The PDK used here is IHP SG13G2 with a modified .lib file: the timing, capacitance and power values were changed, while the .lef, .gds and wire RC files are unchanged. All results below are for the modified .lib, and differ from what the original PDK gives.

<file path="config.mk">
export PLATFORM = ihp-sg13g2
export DESIGN_NAME = png_line_sch_flat
export DESIGN_NICKNAME = d
export VERILOG_FILES = /design/src/rtl/png_line_sch_if.sv /design/src/rtl/png_line_sch.sv /design/src/flat_wrapper.sv
export SDC_FILE = /design/constraint.sdc
export NUM_CORES = 1
export LEC_CHECK = 0
export BUFFER_PORTS_ARGS = -buffer_cell sg13g2_buf_2
export CAP_MARGIN = 20
export CORE_UTILIZATION = 30
export CTS_CLUSTER_DIAMETER = 150
export DETAILED_ROUTE_END_ITERATION = 8
export LIB_FILES = /design/modified/sg13g2_stdcell_typ_1p20V_25C.lib
export PLACE_DENSITY = 0.47
export SLEW_MARGIN = 20
export SYNTH_ARGS = -nofsm -noshare
export SYNTH_HDL_FRONTEND = slang
export SYNTH_SLANG_ARGS = --single-unit
</file>
<file path="constraint.sdc">
create_clock -name clk -period 1.63 [get_ports clk]
set_input_delay 0.489 -clock clk [delete_from_list [all_inputs] [get_ports clk]]
set_output_delay 0.489 -clock clk [all_outputs]
set_load 0.005 [all_outputs]
</file>
<file path="src/rtl/png_line_sch_if.sv">
// Handshake and status bundle between the pixel source / filter datapath and png_line_sch.
// Ports: frame control (start/abort/cfg), upstream pixel handshake, line-buffer strobes,
//        downstream read stream (valid, pass, col, row_end) and frame status (row, busy, done).
interface png_line_sch_if #(
    parameter int W_WD = 13,
    parameter int H_WD = 13
);
    logic            start_i;
    logic            abort_i;
    logic [W_WD-1:0] cfg_w_i;
    logic [H_WD-1:0] cfg_h_i;
    logic            pix_val_i;
    logic            pix_rdy_o;
    logic            buf_wr_val_o;
    logic            buf_rd_val_o;
    logic            dn_rdy_i;
    logic            dn_val_o;
    logic [1:0]      pass_o;
    logic [W_WD-1:0] col_o;
    logic [H_WD-1:0] row_o;
    logic            first_row_o;
    logic            row_end_o;
    logic            busy_o;
    logic            done_o;

    // Environment side: issues frames, supplies pixels, consumes the read stream.
    modport master (
        output start_i, abort_i, cfg_w_i, cfg_h_i, pix_val_i, dn_rdy_i,
        input  pix_rdy_o, buf_wr_val_o, buf_rd_val_o, dn_val_o, pass_o, col_o,
        input  row_o, first_row_o, row_end_o, busy_o, done_o
    );

    // Scheduler side.
    modport slave (
        input  start_i, abort_i, cfg_w_i, cfg_h_i, pix_val_i, dn_rdy_i,
        output pix_rdy_o, buf_wr_val_o, buf_rd_val_o, dn_val_o, pass_o, col_o,
        output row_o, first_row_o, row_end_o, busy_o, done_o
    );
endinterface

</file>
<file path="src/rtl/png_line_sch.sv">
// Row scheduler for the PNG filter line buffer: write each row once, read it back three times.
// Latency: per unstalled row w LOAD + 3w PASS + 1 NEXT cycles; read data valid RD_LAT after strobe.
// Backpressure: dn_rdy_i low stalls read issue losslessly; issued reads must be accepted downstream.
// Ports: clk, rstn (async active-low) plus png_line_sch_if.slave carrying all frame, pixel,
//        buffer-strobe and downstream signals.
module png_line_sch #(
    parameter int W_WD   = 13,
    parameter int H_WD   = 13,
    parameter int RD_LAT = 1
) (
    input  logic          clk,
    input  logic          rstn,
    png_line_sch_if.slave sch
);
    typedef enum logic [2:0] {IDLE, LOAD, PASS, NEXT, DONE} state_t;

    state_t          r_state;
    state_t          w_state_nxt;
    logic [W_WD-1:0] r_col;
    logic [W_WD-1:0] r_w;
    logic [H_WD-1:0] r_row;
    logic [H_WD-1:0] r_h;
    logic [1:0]      r_pass;

    // Read-side shift pipe modelling the buffer read latency.
    logic [RD_LAT-1:0] r_vld_pipe;
    logic [RD_LAT-1:0] r_end_pipe;
    logic [1:0]        r_pass_pipe [RD_LAT];
    logic [W_WD-1:0]   r_col_pipe  [RD_LAT];

    logic w_wr;
    logic w_rd;
    logic w_col_last;
    logic w_row_last;
    logic w_pass_last;
    logic w_pipe_empty;
    logic w_done;

    assign w_wr         = (r_state == LOAD) && sch.pix_val_i;
    assign w_rd         = (r_state == PASS) && sch.dn_rdy_i && !sch.abort_i;
    assign w_col_last   = (r_col == (r_w - W_WD'(1)));
    assign w_row_last   = (r_row == (r_h - H_WD'(1)));
    assign w_pass_last  = (r_pass == 2'd2);
    assign w_pipe_empty = (r_vld_pipe == '0);

    always_ff @(posedge clk or negedge rstn) begin
        if (!rstn) begin
            r_state <= IDLE;
        end else begin
            r_state <= w_state_nxt;
        end
    end

    always_comb begin
        w_state_nxt = r_state;
        w_done      = 1'b0;
        case (r_state)
            IDLE: if (sch.start_i) w_state_nxt = LOAD;
            LOAD: if (w_wr && w_col_last) w_state_nxt = PASS;
            PASS: if (w_rd && w_col_last && w_pass_last) w_state_nxt = NEXT;
            NEXT: w_state_nxt = w_row_last ? DONE : LOAD;
            DONE: begin
                // Hold done until the last read has left the pipe.
                if (w_pipe_empty) begin
                    w_state_nxt = IDLE;
                    w_done      = 1'b1;
                end
            end
            default: w_state_nxt = IDLE;
        endcase
        if (sch.abort_i) begin
            w_state_nxt = IDLE;
            w_done      = 1'b0;
        end
    end

    // Counters and latched frame geometry.
    always_ff @(posedge clk or negedge rstn) begin
        if (!rstn) begin
            r_col  <= '0;
            r_row  <= '0;
            r_pass <= '0;
            r_w    <= '0;
            r_h    <= '0;
        end else if (sch.abort_i) begin
            r_col  <= '0;
            r_row  <= '0;
            r_pass <= '0;
        end else begin
            case (r_state)
                IDLE: begin
                    if (sch.start_i) begin
                        r_col  <= '0;
                        r_row  <= '0;
                        r_pass <= '0;
                        r_w    <= sch.cfg_w_i;
                        r_h    <= sch.cfg_h_i;
                    end
                end
                LOAD: begin
                    if (w_wr) r_col <= w_col_last ? '0 : r_col + W_WD'(1);
                end
                PASS: begin
                    if (w_rd) begin
                        if (w_col_last) begin
                            r_col  <= '0;
                            r_pass <= w_pass_last ? 2'd0 : r_pass + 2'd1;
                        end else begin
                            r_col <= r_col + W_WD'(1);
                        end
                    end
                end
                NEXT: begin
                    r_pass <= '0;
                    if (!w_row_last) r_row <= r_row + H_WD'(1);
                end
                DONE: begin
                    if (w_pipe_empty) r_row <= '0;
                end
                default: ;
            endcase
        end
    end

    // Tags are zeroed on idle cycles so the downstream fields read 0 when dn_val_o is low.
    always_ff @(posedge clk or negedge rstn) begin
        if (!rstn) begin
            r_vld_pipe <= '0;
            r_end_pipe <= '0;
            for (int i = 0; i < RD_LAT; i++) begin
                r_pass_pipe[i] <= '0;
                r_col_pipe[i]  <= '0;
            end
        end else if (sch.abort_i) begin
            r_vld_pipe <= '0;
            r_end_pipe <= '0;
            for (int i = 0; i < RD_LAT; i++) begin
                r_pass_pipe[i] <= '0;
                r_col_pipe[i]  <= '0;
            end
        end else begin
            r_vld_pipe[0]  <= w_rd;
            r_end_pipe[0]  <= w_rd && w_pass_last && w_col_last;
            r_pass_pipe[0] <= w_rd ? r_pass : 2'd0;
            r_col_pipe[0]  <= w_rd ? r_col : '0;
            for (int i = 1; i < RD_LAT; i++) begin
                r_vld_pipe[i]  <= r_vld_pipe[i-1];
                r_end_pipe[i]  <= r_end_pipe[i-1];
                r_pass_pipe[i] <= r_pass_pipe[i-1];
                r_col_pipe[i]  <= r_col_pipe[i-1];
            end
        end
    end

    assign sch.pix_rdy_o    = (r_state == LOAD);
    assign sch.buf_wr_val_o = w_wr;
    assign sch.buf_rd_val_o = w_rd;
    assign sch.dn_val_o     = r_vld_pipe[RD_LAT-1];
    assign sch.pass_o       = r_pass_pipe[RD_LAT-1];
    assign sch.col_o        = r_col_pipe[RD_LAT-1];
    assign sch.row_end_o    = r_end_pipe[RD_LAT-1];
    assign sch.row_o        = r_row;
    // Gated by busy so the flag reads 0 while idle, even though the row counter rests at 0.
    assign sch.first_row_o  = (r_state != IDLE) && (r_row == '0);
    assign sch.busy_o       = (r_state != IDLE);
    assign sch.done_o       = w_done;
endmodule

</file>
<file path="src/flat_wrapper.sv">
// flat-port wrapper written by rule: the top's interface ports become plain ports
module png_line_sch_flat 
#(
    parameter int W_WD   = 13,
    parameter int H_WD   = 13,
    parameter int RD_LAT = 1
)
  (clk, rstn, sch_start_i, sch_abort_i, sch_cfg_w_i, sch_cfg_h_i, sch_pix_val_i, sch_dn_rdy_i, sch_pix_rdy_o, sch_buf_wr_val_o, sch_buf_rd_val_o, sch_dn_val_o, sch_pass_o, sch_col_o, sch_row_o, sch_first_row_o, sch_row_end_o, sch_busy_o, sch_done_o);
  png_line_sch_if #(.W_WD(W_WD), .H_WD(H_WD)) sch_i ();
  input  logic clk;
  input  logic rstn;
  input wire logic [$bits(sch_i.start_i)-1:0] sch_start_i;
  input wire logic [$bits(sch_i.abort_i)-1:0] sch_abort_i;
  input wire logic [$bits(sch_i.cfg_w_i)-1:0] sch_cfg_w_i;
  input wire logic [$bits(sch_i.cfg_h_i)-1:0] sch_cfg_h_i;
  input wire logic [$bits(sch_i.pix_val_i)-1:0] sch_pix_val_i;
  input wire logic [$bits(sch_i.dn_rdy_i)-1:0] sch_dn_rdy_i;
  output wire logic [$bits(sch_i.pix_rdy_o)-1:0] sch_pix_rdy_o;
  output wire logic [$bits(sch_i.buf_wr_val_o)-1:0] sch_buf_wr_val_o;
  output wire logic [$bits(sch_i.buf_rd_val_o)-1:0] sch_buf_rd_val_o;
  output wire logic [$bits(sch_i.dn_val_o)-1:0] sch_dn_val_o;
  output wire logic [$bits(sch_i.pass_o)-1:0] sch_pass_o;
  output wire logic [$bits(sch_i.col_o)-1:0] sch_col_o;
  output wire logic [$bits(sch_i.row_o)-1:0] sch_row_o;
  output wire logic [$bits(sch_i.first_row_o)-1:0] sch_first_row_o;
  output wire logic [$bits(sch_i.row_end_o)-1:0] sch_row_end_o;
  output wire logic [$bits(sch_i.busy_o)-1:0] sch_busy_o;
  output wire logic [$bits(sch_i.done_o)-1:0] sch_done_o;
  assign sch_i.start_i = sch_start_i;
  assign sch_i.abort_i = sch_abort_i;
  assign sch_i.cfg_w_i = sch_cfg_w_i;
  assign sch_i.cfg_h_i = sch_cfg_h_i;
  assign sch_i.pix_val_i = sch_pix_val_i;
  assign sch_i.dn_rdy_i = sch_dn_rdy_i;
  assign sch_pix_rdy_o = sch_i.pix_rdy_o;
  assign sch_buf_wr_val_o = sch_i.buf_wr_val_o;
  assign sch_buf_rd_val_o = sch_i.buf_rd_val_o;
  assign sch_dn_val_o = sch_i.dn_val_o;
  assign sch_pass_o = sch_i.pass_o;
  assign sch_col_o = sch_i.col_o;
  assign sch_row_o = sch_i.row_o;
  assign sch_first_row_o = sch_i.first_row_o;
  assign sch_row_end_o = sch_i.row_end_o;
  assign sch_busy_o = sch_i.busy_o;
  assign sch_done_o = sch_i.done_o;
  png_line_sch #(.W_WD(W_WD), .H_WD(H_WD), .RD_LAT(RD_LAT)) u_core (.clk(clk), .rstn(rstn), .sch(sch_i));
endmodule
</file>
<file path="ihp-sg13g2_excerpts/config.mk">
# Some lines of ihp-sg13g2/config.mk
# A value set with ?= is a default, which the design's own settings replace.
export DONT_USE_CELLS += \
sg13g2_lgcp_1 \
sg13g2_sighold \
sg13g2_slgcp_1 \
sg13g2_dfrbp_2
export CORE_MARGIN ?= 17.5
export PLACE_DENSITY ?= 0.65
export MIN_ROUTING_LAYER    ?= Metal2
export MAX_ROUTING_LAYER    ?= Metal5
</file>
<file path="ihp-sg13g2_excerpts/tech.lef">
# Some lines of ihp-sg13g2/lef/sg13g2_tech.lef
LAYER Metal2
  TYPE ROUTING ;
  DIRECTION VERTICAL ;
  PITCH 0.48 ;
  WIDTH 0.20 ;
END Metal2
LAYER Metal3
  TYPE ROUTING ;
  DIRECTION HORIZONTAL ;
  PITCH 0.42 ;
  WIDTH 0.20 ;
END Metal3
LAYER Metal4
  TYPE ROUTING ;
  DIRECTION VERTICAL ;
  PITCH 0.48 ;
  WIDTH 0.20 ;
END Metal4
LAYER Metal5
  TYPE ROUTING ;
  DIRECTION HORIZONTAL ;
  PITCH 0.42 ;
  WIDTH 0.20 ;
END Metal5
# Some lines of ihp-sg13g2/lef/sg13g2_stdcell.lef
SITE CoreSite
  CLASS CORE ;
  SIZE 0.48 BY 3.78 ;
END CoreSite
</file>
<file path="ihp-sg13g2_excerpts/setRC.tcl">
# Some lines of ihp-sg13g2/setRC.tcl
# kohm/um and pF/um, for estimates until the routed wires are extracted.
set_layer_rc -layer Metal2 -resistance 2.53519E-03 -capacitance 1.69121E-04
set_layer_rc -layer Metal3 -resistance 1.54329E-03 -capacitance 1.82832E-04
set_layer_rc -layer Metal4 -resistance 6.31424E-04 -capacitance 1.66454E-04
set_layer_rc -layer Metal5 -resistance 6.84051E-04 -capacitance 8.57431E-05
set_wire_rc -signal -resistance 2.07259E-03 -capacitance 1.73072E-04
set_wire_rc -clock -resistance 2.48603E-03 -capacitance 1.44812E-04
</file>
<file path="ihp-sg13g2_excerpts/modified/cells.lib">
/* modified .lib (not the original values) */
/* An excerpt, not the whole library; the values are the modified ones that the flow read. Cells:
   for some kinds of gate, the type with the most total area after synthesis. Some cells of the
   worst setup path after synthesis are included. Delay tables are given for some arcs of that path,
   cut to the rows and columns near its slews and loads. Where several tables fit an arc's edges,
   the slowest sets its delay; tables that set no delay on this path are left out. The other tables
   are samples, cut to their first index points. Everything else is left out. */
/* /design/modified/sg13g2_stdcell_typ_1p20V_25C.lib (modified) */
library (sg13g2_stdcell_typ_1p20V_25C) {
  delay_model : table_lookup;
  capacitive_load_unit (1,pf);
  leakage_power_unit : "1pW";
  time_unit : "1ns";
  voltage_unit : "1V";
  nom_voltage : 1.2;
  power_lut_template (POWER_7x7ds1) {
    variable_1 : input_transition_time;
    variable_2 : total_output_net_capacitance;
  }
  lu_table_template (TIMING_DELAY_7x7ds1) {
    variable_1 : input_net_transition;
    variable_2 : total_output_net_capacitance;
  }
  power_lut_template (passive_POWER_7x1ds1) {
    variable_1 : input_transition_time;
  }
  cell (sg13g2_a21oi_1) {
    area : 9.072;
    cell_leakage_power : 333.128;
    pin (Y) {
      direction : "output";
      function : "!((A1*A2)+B1)";
    }
    pin (A1) {
      direction : "input";
      capacitance : 0.00328517;
    }
    pin (A2) {
      direction : "input";
      capacitance : 0.00332394;
    }
    pin (B1) {
      direction : "input";
      capacitance : 0.00313734;
    }
  }
  cell (sg13g2_a221oi_1) {
    area : 14.5152;
    pin (Y) {
      direction : "output";
      function : "!((A1*A2)+(B1*B2)+C1)";
      timing () {
        related_pin : "B2";
        timing_sense : negative_unate;
        timing_type : combinational;
        when : "(A1 * !A2 * B1 * !C1)";
        cell_rise (TIMING_DELAY_7x7ds1) {
          index_1 ("0.0186, 0.0966");
          index_2 ("0.001, 0.0234, 0.039");
          values ( \
            "0.116996, 0.334521, 0.484127", \
            "0.148531, 0.367973, 0.517942" \
          );
        }
      }
    }
    pin (A1) {
      direction : "input";
      capacitance : 0.00323354;
    }
    pin (A2) {
      direction : "input";
      capacitance : 0.00327269;
    }
    pin (B1) {
      direction : "input";
      capacitance : 0.00318774;
    }
    pin (B2) {
      direction : "input";
      capacitance : 0.00329244;
    }
    pin (C1) {
      direction : "input";
      capacitance : 0.00311293;
    }
  }
  cell (sg13g2_and2_1) {
    area : 9.072;
    cell_leakage_power : 214.672;
    pin (X) {
      direction : "output";
      function : "(A*B)";
      timing () {
        related_pin : "A";
        timing_sense : positive_unate;
        timing_type : combinational;
        cell_rise (TIMING_DELAY_7x7ds1) {
          index_1 ("0.0186, 0.0966, 0.174");
          index_2 ("0.001, 0.0234, 0.039");
          values ( \
            "0.08022, 0.163449, 0.21633", \
            "0.11917, 0.203576, 0.256365", \
            "0.144729, 0.230136, 0.283198" \
          );
        }
      }
      internal_power () {
        related_pin : "B";
        rise_power (POWER_7x7ds1) {
          index_1 ("0.0186, 0.0966, 0.174");
          index_2 ("0.001, 0.0234");
          values ( \
            "0.00731058, 0.00768711", \
            "0.00707993, 0.00741699", \
            "0.00703792, 0.00731889" \
          );
        }
      }
    }
    pin (A) {
      direction : "input";
      capacitance : 0.00259341;
    }
    pin (B) {
      direction : "input";
      capacitance : 0.00258684;
    }
  }
  cell (sg13g2_buf_1) {
    area : 7.2576;
    cell_leakage_power : 155.547;
    pin (X) {
      direction : "output";
      function : "A";
    }
    pin (A) {
      direction : "input";
      capacitance : 0.00192388;
    }
  }
  cell (sg13g2_buf_4) {
    area : 14.5152;
    pin (X) {
      direction : "output";
      function : "A";
      timing () {
        related_pin : "A";
        timing_sense : positive_unate;
        timing_type : combinational;
        cell_fall (TIMING_DELAY_7x7ds1) {
          index_1 ("0.0186, 0.0966");
          index_2 ("0.001, 0.0936");
          values ( \
            "0.0530779, 0.107649", \
            "0.0848683, 0.140297" \
          );
        }
      }
    }
    pin (A) {
      direction : "input";
      capacitance : 0.00314683;
    }
  }
  cell (sg13g2_dfrbpq_1) {
    area : 48.9888;
    cell_leakage_power : 765.774;
    pin (Q) {
      direction : "output";
      function : "IQ";
      timing () {
        related_pin : "CLK";
        timing_sense : non_unate;
        timing_type : rising_edge;
        cell_fall (TIMING_DELAY_7x7ds1) {
          index_1 ("0.0186, 0.0966");
          index_2 ("0.001, 0.0234");
          values ( \
            "0.185142, 0.250942", \
            "0.230273, 0.296224" \
          );
        }
      }
    }
    pin (CLK) {
      direction : "input";
      capacitance : 0.00254811;
      internal_power () {
        rise_power (passive_POWER_7x1ds1) {
          index_1 ("0.0186, 0.0966, 0.174");
          values ( \
            "0.00883744, 0.0085284, 0.00854952" \
          );
        }
      }
    }
    pin (D) {
      direction : "input";
      capacitance : 0.00130605;
    }
    pin (RESET_B) {
      direction : "input";
      capacitance : 0.00467973;
    }
    ff (IQ,IQN) {
      clear : "RESET_B'";
      clocked_on : "CLK";
      next_state : "D";
    }
  }
  cell (sg13g2_inv_1) {
    area : 5.4432;
    cell_leakage_power : 103.955;
    pin (Y) {
      direction : "output";
      function : "!(A)";
      timing () {
        related_pin : "A";
        timing_sense : negative_unate;
        timing_type : combinational;
        cell_rise (TIMING_DELAY_7x7ds1) {
          index_1 ("0.0186, 0.0966, 0.174");
          index_2 ("0.001, 0.0234");
          values ( \
            "0.0152179, 0.0628237", \
            "0.0294767, 0.0942605", \
            "0.0365999, 0.119162" \
          );
        }
      }
    }
    pin (A) {
      direction : "input";
      capacitance : 0.00240866;
    }
  }
  cell (sg13g2_mux2_1) {
    area : 18.144;
    cell_leakage_power : 709.456;
    pin (X) {
      direction : "output";
      function : "(!S*A0)+(S*A1)";
      timing () {
        related_pin : "A0";
        timing_sense : positive_unate;
        timing_type : combinational;
        cell_rise (TIMING_DELAY_7x7ds1) {
          index_1 ("0.0186, 0.0966");
          index_2 ("0.001, 0.0234, 0.039");
          values ( \
            "0.0521009, 0.0986729, 0.127947", \
            "0.0755211, 0.122313, 0.15165" \
          );
        }
      }
      internal_power () {
        related_pin : "S";
        rise_power (POWER_7x7ds1) {
          index_1 ("0.0186, 0.0966");
          index_2 ("0.001, 0.0234");
          values ( \
            "0.00580913, 0.00605272", \
            "0.00575068, 0.00598191" \
          );
        }
      }
    }
    pin (A0) {
      direction : "input";
      capacitance : 0.00258591;
    }
    pin (A1) {
      direction : "input";
      capacitance : 0.00268269;
    }
    pin (S) {
      direction : "input";
      capacitance : 0.00469679;
    }
  }
  cell (sg13g2_nand2_1) {
    area : 7.2576;
    cell_leakage_power : 110.494;
    pin (Y) {
      direction : "output";
      function : "!(A*B)";
    }
    pin (A) {
      direction : "input";
      capacitance : 0.0024819;
    }
    pin (B) {
      direction : "input";
      capacitance : 0.00256118;
    }
  }
  cell (sg13g2_nand3_1) {
    area : 9.072;
    pin (Y) {
      direction : "output";
      function : "!(A*B*C)";
      timing () {
        related_pin : "A";
        timing_sense : negative_unate;
        timing_type : combinational;
        cell_fall (TIMING_DELAY_7x7ds1) {
          index_1 ("0.0186, 0.0966");
          index_2 ("0.001, 0.0234");
          values ( \
            "0.050519, 0.207279", \
            "0.0798337, 0.249643" \
          );
        }
      }
    }
    pin (A) {
      direction : "input";
      capacitance : 0.0024766;
    }
    pin (B) {
      direction : "input";
      capacitance : 0.00258816;
    }
    pin (C) {
      direction : "input";
      capacitance : 0.00256209;
    }
  }
  cell (sg13g2_nor2_1) {
    area : 7.2576;
    cell_leakage_power : 130.19;
    pin (Y) {
      direction : "output";
      function : "!(A+B)";
    }
    pin (A) {
      direction : "input";
      capacitance : 0.00252376;
    }
    pin (B) {
      direction : "input";
      capacitance : 0.00242282;
    }
  }
  cell (sg13g2_nor3_2) {
    area : 16.3296;
    pin (Y) {
      direction : "output";
      function : "!(A+B+C)";
      timing () {
        related_pin : "A";
        timing_sense : negative_unate;
        timing_type : combinational;
        cell_rise (TIMING_DELAY_7x7ds1) {
          index_1 ("0.0186, 0.0966");
          index_2 ("0.001, 0.0468");
          values ( \
            "0.0481761, 0.189414", \
            "0.0654744, 0.208291" \
          );
        }
      }
    }
    pin (A) {
      direction : "input";
      capacitance : 0.00478054;
    }
    pin (B) {
      direction : "input";
      capacitance : 0.00477399;
    }
    pin (C) {
      direction : "input";
      capacitance : 0.00462464;
    }
  }
  cell (sg13g2_o21ai_1) {
    area : 9.072;
    cell_leakage_power : 267.21;
    pin (Y) {
      direction : "output";
      function : "!((A1+A2)*B1)";
      timing () {
        related_pin : "A1";
        timing_sense : negative_unate;
        timing_type : combinational;
        cell_rise (TIMING_DELAY_7x7ds1) {
          index_1 ("0.0186, 0.0966");
          index_2 ("0.001, 0.0234, 0.039");
          values ( \
            "0.078873, 0.26388, 0.390561", \
            "0.112511, 0.302118, 0.429133" \
          );
        }
      }
    }
    pin (A1) {
      direction : "input";
      capacitance : 0.00296696;
    }
    pin (A2) {
      direction : "input";
      capacitance : 0.00293973;
    }
    pin (B1) {
      direction : "input";
      capacitance : 0.00282447;
    }
  }
  cell (sg13g2_or3_1) {
    area : 12.7008;
    cell_leakage_power : 254.819;
    pin (X) {
      direction : "output";
      function : "(A+B+C)";
      timing () {
        related_pin : "A";
        timing_sense : positive_unate;
        timing_type : combinational;
        cell_rise (TIMING_DELAY_7x7ds1) {
          index_1 ("0.0186, 0.0966");
          index_2 ("0.001, 0.0234");
          values ( \
            "0.0464806, 0.0951818", \
            "0.0759182, 0.124903" \
          );
        }
      }
    }
    pin (A) {
      direction : "input";
      capacitance : 0.00290554;
    }
    pin (B) {
      direction : "input";
      capacitance : 0.00283095;
    }
    pin (C) {
      direction : "input";
      capacitance : 0.00269145;
    }
  }
  cell (sg13g2_xnor2_1) {
    area : 14.5152;
    cell_leakage_power : 333.052;
    pin (Y) {
      direction : "output";
      function : "!(A^B)";
    }
    pin (A) {
      direction : "input";
      capacitance : 0.00505961;
    }
    pin (B) {
      direction : "input";
      capacitance : 0.00457948;
    }
  }
  cell (sg13g2_xor2_1) {
    area : 14.5152;
    pin (X) {
      direction : "output";
      function : "(A^B)";
      timing () {
        related_pin : "B";
        timing_sense : positive_unate;
        timing_type : combinational;
        when : "!A";
        cell_fall (TIMING_DELAY_7x7ds1) {
          index_1 ("0.0186, 0.0966, 0.174, 0.3294");
          index_2 ("0.001, 0.0234");
          values ( \
            "0.0882513, 0.154645", \
            "0.122274, 0.190242", \
            "0.145442, 0.21512", \
            "0.178288, 0.251367" \
          );
        }
      }
    }
    pin (A) {
      direction : "input";
      capacitance : 0.00517074;
    }
    pin (B) {
      direction : "input";
      capacitance : 0.00462205;
    }
  }
}
</file>
The following results are with the modified .lib, not the original.
Cells and area after synthesis, for the excerpt's cell types
{"cell_type": "dfrbpq_1", "n": 74, "area_um2": 3625.2}
{"cell_type": "mux2_1", "n": 31, "area_um2": 562.5}
{"cell_type": "and2_1", "n": 30, "area_um2": 272.2}
{"cell_type": "o21ai_1", "n": 29, "area_um2": 263.1}
{"cell_type": "xnor2_1", "n": 17, "area_um2": 246.8}
{"cell_type": "a21oi_1", "n": 24, "area_um2": 217.7}
{"cell_type": "nand2_1", "n": 30, "area_um2": 217.7}
{"cell_type": "buf_1", "n": 24, "area_um2": 174.2}
{"cell_type": "inv_1", "n": 30, "area_um2": 163.3}
{"cell_type": "nand3_1", "n": 18, "area_um2": 163.3}
{"cell_type": "nor2_1", "n": 22, "area_um2": 159.7}
{"cell_type": "a221oi_1", "n": 4, "area_um2": 58.1}
{"cell_type": "nor3_2", "n": 3, "area_um2": 49.0}
{"cell_type": "xor2_1", "n": 3, "area_um2": 43.5}
{"cell_type": "buf_4", "n": 2, "area_um2": 29.0}
{"cell_type": "or3_1", "n": 2, "area_um2": 25.4}
{"cell_type": "types not in the excerpt (16)", "n": 113, "area_um2": 1253.6}
{"cell_type": "total", "n": 456, "area_um2": 7524.1}

Worst setup path after synthesis, arc by arc
OpenSTA, ideal clock, no wires.
{"block": "synth_path_start", "path_kind": "register to register", "launch_clk_at_ns": 0.0000}
{"cell_type": "dfrbpq_1", "arc": "CLK -> Q", "edge_in_out": "rise -> fall", "input_slew_ns": 0.0000, "fanout": 1, "load_pF": 0.0030, "cell_delay_ns": 0.1803, "t_out_ns": 0.1803}
{"cell_type": "buf_4", "arc": "A -> X", "edge_in_out": "fall -> fall", "input_slew_ns": 0.0243, "fanout": 6, "load_pF": 0.0197, "cell_delay_ns": 0.0664, "t_out_ns": 0.2467}
{"cell_type": "nor3_2", "arc": "A -> Y", "edge_in_out": "fall -> rise", "input_slew_ns": 0.0256, "fanout": 1, "load_pF": 0.0074, "cell_delay_ns": 0.0695, "t_out_ns": 0.3162}
{"cell_type": "buf_8", "arc": "A -> X", "edge_in_out": "rise -> rise", "input_slew_ns": 0.0612, "fanout": 10, "load_pF": 0.0288, "cell_delay_ns": 0.0743, "t_out_ns": 0.3906}
{"cell_type": "nand3_1", "arc": "A -> Y", "edge_in_out": "rise -> fall", "input_slew_ns": 0.0252, "fanout": 4, "load_pF": 0.0140, "cell_delay_ns": 0.1448, "t_out_ns": 0.5353}
{"cell_type": "xor2_1", "arc": "B -> X", "edge_in_out": "fall -> fall", "input_slew_ns": 0.1631, "fanout": 1, "load_pF": 0.0032, "cell_delay_ns": 0.1490, "t_out_ns": 0.6843}
{"cell_type": "a221oi_1", "arc": "B1 -> Y", "edge_in_out": "fall -> rise", "input_slew_ns": 0.0708, "fanout": 1, "load_pF": 0.0024, "cell_delay_ns": 0.1378, "t_out_ns": 0.8221}
{"cell_type": "nor4_1", "arc": "A -> Y", "edge_in_out": "rise -> fall", "input_slew_ns": 0.1100, "fanout": 3, "load_pF": 0.0090, "cell_delay_ns": 0.0641, "t_out_ns": 0.8862}
{"cell_type": "a221oi_1", "arc": "B2 -> Y", "edge_in_out": "fall -> rise", "input_slew_ns": 0.0444, "fanout": 4, "load_pF": 0.0168, "cell_delay_ns": 0.2815, "t_out_ns": 1.1676}
{"cell_type": "buf_8", "arc": "A -> X", "edge_in_out": "rise -> rise", "input_slew_ns": 0.3008, "fanout": 10, "load_pF": 0.0379, "cell_delay_ns": 0.1386, "t_out_ns": 1.3062}
{"cell_type": "a21oi_2", "arc": "A1 -> Y", "edge_in_out": "rise -> fall", "input_slew_ns": 0.0377, "fanout": 1, "load_pF": 0.0028, "cell_delay_ns": 0.0511, "t_out_ns": 1.3573}
{"cell_type": "a21o_1", "arc": "B1 -> X", "edge_in_out": "fall -> fall", "input_slew_ns": 0.0371, "fanout": 1, "load_pF": 0.0013, "cell_delay_ns": 0.1076, "t_out_ns": 1.4649}
{"block": "synth_path_end", "arrival_time_ns": 1.4649, "required_ns": 1.4866, "setup_slack_ns": 0.0216}

The following results are with the modified .lib, not the original.
==> out/results.ini <==
[global_routing]
grt_max_degree=17
grt_pass1_wl_um=25000
grtUsageTotal=0.0594
grt_pass1_vias=3714
grt_overflow=0
antenna_found_initial=0

[timing]
slew_headroom=0.912
holdWs_ns=0.327
fin_crit_ns=1.56
clock.fmax_mhz=640
tightest_slew_ns=0.220
slew_violations=0
finalHoldViolations=0
rsz0062_at_grt=true
drv_fanout=1
finalCritPeriodShare=0.959
finalSetupViolations=0
final.setup_skew_ns=0.00561

[route]
antenna_left=0
wirelength_um=16300
vias_per_cell=5.75
drc=0
vias=3636
drt_iter0_markers=172
dr.pass1.iters=4
routedWlPerCell_um=25.8

[synthesis]
synthTopCellsByArea=dfrbpq_1 48%, mux2_1 7.5%, and2_1 3.6%
syn_nets=488
synth_area_um2=7520
synth_top_area_frac=0.482
ys.flop_type=dfrbpq_1
yosys_warnings=1
ys_seq_area_frac=0.482
avgSynthCellArea_um2=16.5
synth_cell_types=32
synth.ff_latch_count=74
yosys.area.top_type=dfrbpq_1
syn_inst=456

[status]
violations=fanout limit
outcome=complete, but fails checks

[cells_and_area]
fin_util=0.396
diodes=0
final_cell_mix=106 x buf_1, 75 x buf_2, 68 x dfrbpq_1, 36 x inv_1, 31 x mux2_1
layoutNonFillerInstCount=632
syn2layout_area_growth_pct=28.9
layout_commonest_cell=buf_1
drive_above_1_share=0.198
final_nets=660

[place]
dp.cells=590
dpl.hpwl_um=12800
routabilityCongestion=0.491
port_buffers=67

[pwr]
comb_power_share=0.272
p_leak_nw=2540
p_sw_mw=1.61
p_sw_frac=0.292
powerDensity_nw_per_um2=570
fin_total_pwr_mw=5.53
pwr-share-seq=0.463
power.internal_mw=3.92
p_clk_frac=0.265
ir_worst_vdd_uv=7640

[clock_tree]
h-tree-depth=4
clockBufferDepth=2
clk_latency_ns=0.23
cts.sinks=74
path_clk_slew_ns=0.02
cts_buffers=17
root_buffer=buf_8
cts_tree=done

[critical_path]
crit_chain=xnor2_1 > a22oi_1 > o21ai_1 > nand3b_1 > nor4_2 > buf_1 > a21oi_2 > buf_1 > and2_1 > a21o_1
path_buf_inv=2
crit_path_frequent_cell=buf_1
cp.required_ns=1.72
slowest_stage=dfrbpq_2
critical_path_class=flop to flop
startpoint_type=flop
max_stage_delay_ns=0.26
end_kind=flop
arrival_ns=1.65
path_max_fanout=7
cp_top_family=compound AO/OA/AOI/OAI gates

[floorplan]
start_util=0.307
die_h_um=193
nWellTaps=0
die_w_um=193
rows=41
core_um2=24500
dieArea_um2=37400
pin_count=68

[min_path]
hp-class=flop to flop

[run]
cap_violations=0

-- power groups by stage --
stage               combinational, mW  sequential [mW]  clock [mW]
global placement                 1.36             2.56           0
detailed placement               1.39             2.57           0
finish                           1.50             2.56        1.46
global route                     1.71             2.60        1.57
floorplan                       0.984             2.52           0
CTS                              1.42             2.56        1.50
-- sequential cells by signal (all words and copies together), names as in the netlist --
signal and flops:
u_core.r_state 3, u_core.sch.col_o 13, u_core.sch.row_end_o 1, u_core.r_w 13, u_core.sch.row_o 13, u_core.r_col 13
u_core.sch.pass_o 2, u_core.r_h 13, u_core.r_pass 2, u_core.sch.dn_val_o 1
-- cells by family (layout without fill, tap and decap cells) --
| kind of cell | count (synthesis) | count (layout) | share of synthesized area |
|---|---|---|---|
| xor+xnor | 20 | 20 | 0.0386 |
| compound gates | 76 | 76 | 0.103 |
| mux | 31 | 31 | 0.0748 |
| buf+inv | 68 | 244 | 0.0670 |
| flops | 74 | 74 | 0.482 |
| simple gates | 187 | 187 | 0.235 |
-- area by class of cell --
class                      instances  area (µm²)
clock buffer                      17         749
sequential                        74        3640
inverter                          30         163
multi-input combinational        314        3460
fill                            1564       14800
timing repair buffer             191        1660
clock inverter                     6        32.7
-- through the flow --
| stage | instance area [µm²] | TNS, ns | setup WS (ns) |
|---|---|---|---|
| after detailed placement | 8560 | -0.424 | -0.0622 |
| after global placement | 8560 | -0.168 | -0.0326 |
| final | 9700 | 0 | 0.0676 |
| after floorplan | 7520 | 0 | 0.0216 |
| after global routing | 9700 | -0.460 | -0.0565 |
| after CTS | 9400 | 0 | 0.0125 |
-- synth_stat cells, drive strengths merged, types with 2 or more instances --
cell type / number
xor2: 3
a22oi: 5
nand3b: 7
buf: 38
and4: 4
or3: 2
dfrbpq: 74
nand2: 30
o21ai: 29
nand2b: 11
a221oi: 4
nand3: 18
and3: 3
nor4: 11
nand4: 17
inv: 30
or2: 2
a21oi: 26
nor2b: 10
mux2: 31
nor2: 22
a21o: 12
and2: 30
nor3: 19
xnor2: 17
-- worst paths after layout --
kind / cells past startpoint / from / slack (ns) / to
setup / recovery: 10 / u_core.sch.row_o[1] / 0.07 / u_core.sch.row_o[1]
max in group asynchronous: 3 / rstn / 0.69 / u_core.sch.row_o[11]
hold / removal: 1 / u_core.r_h[12] / 0.33 / u_core.r_h[12]
min in group asynchronous: 1 / rstn / 0.49 / u_core.r_w[1]
setup reg to reg: 10 / u_core.sch.row_o[1] / 0.07 / u_core.sch.row_o[1]
hold reg to reg: 1 / u_core.r_h[12] / 0.33 / u_core.r_h[12]
-- worst register-to-register path: stages (launching register included) --
cell and delay [ns]:
dfrbpq_2 0.26, xnor2_1 0.13, a22oi_1 0.11, o21ai_1 0.13, nand3b_1 0.15, nor4_2 0.17, buf_1 0.10, a21oi_2 0.08
buf_1 0.09, and2_1 0.10, a21o_1 0.10
-- layer usage --
metal   share of wire  GRT usage  wire (µm)  up-vias
Metal2           0.57      0.154       9270     1623
Metal5              0          0          0        -
Metal4          0.012          0        192        0
Metal3           0.42     0.0899       6860       34
Metal1              -          -          -     1979
-- timing repair --
item	in CTS	in global routing
hold buffers	0	0
endpoints found under the setup margin	13	31
resized for setup	3	39
pin swaps	6	38
setup buffers	5	15
Power figures use the tool's default switching activity.
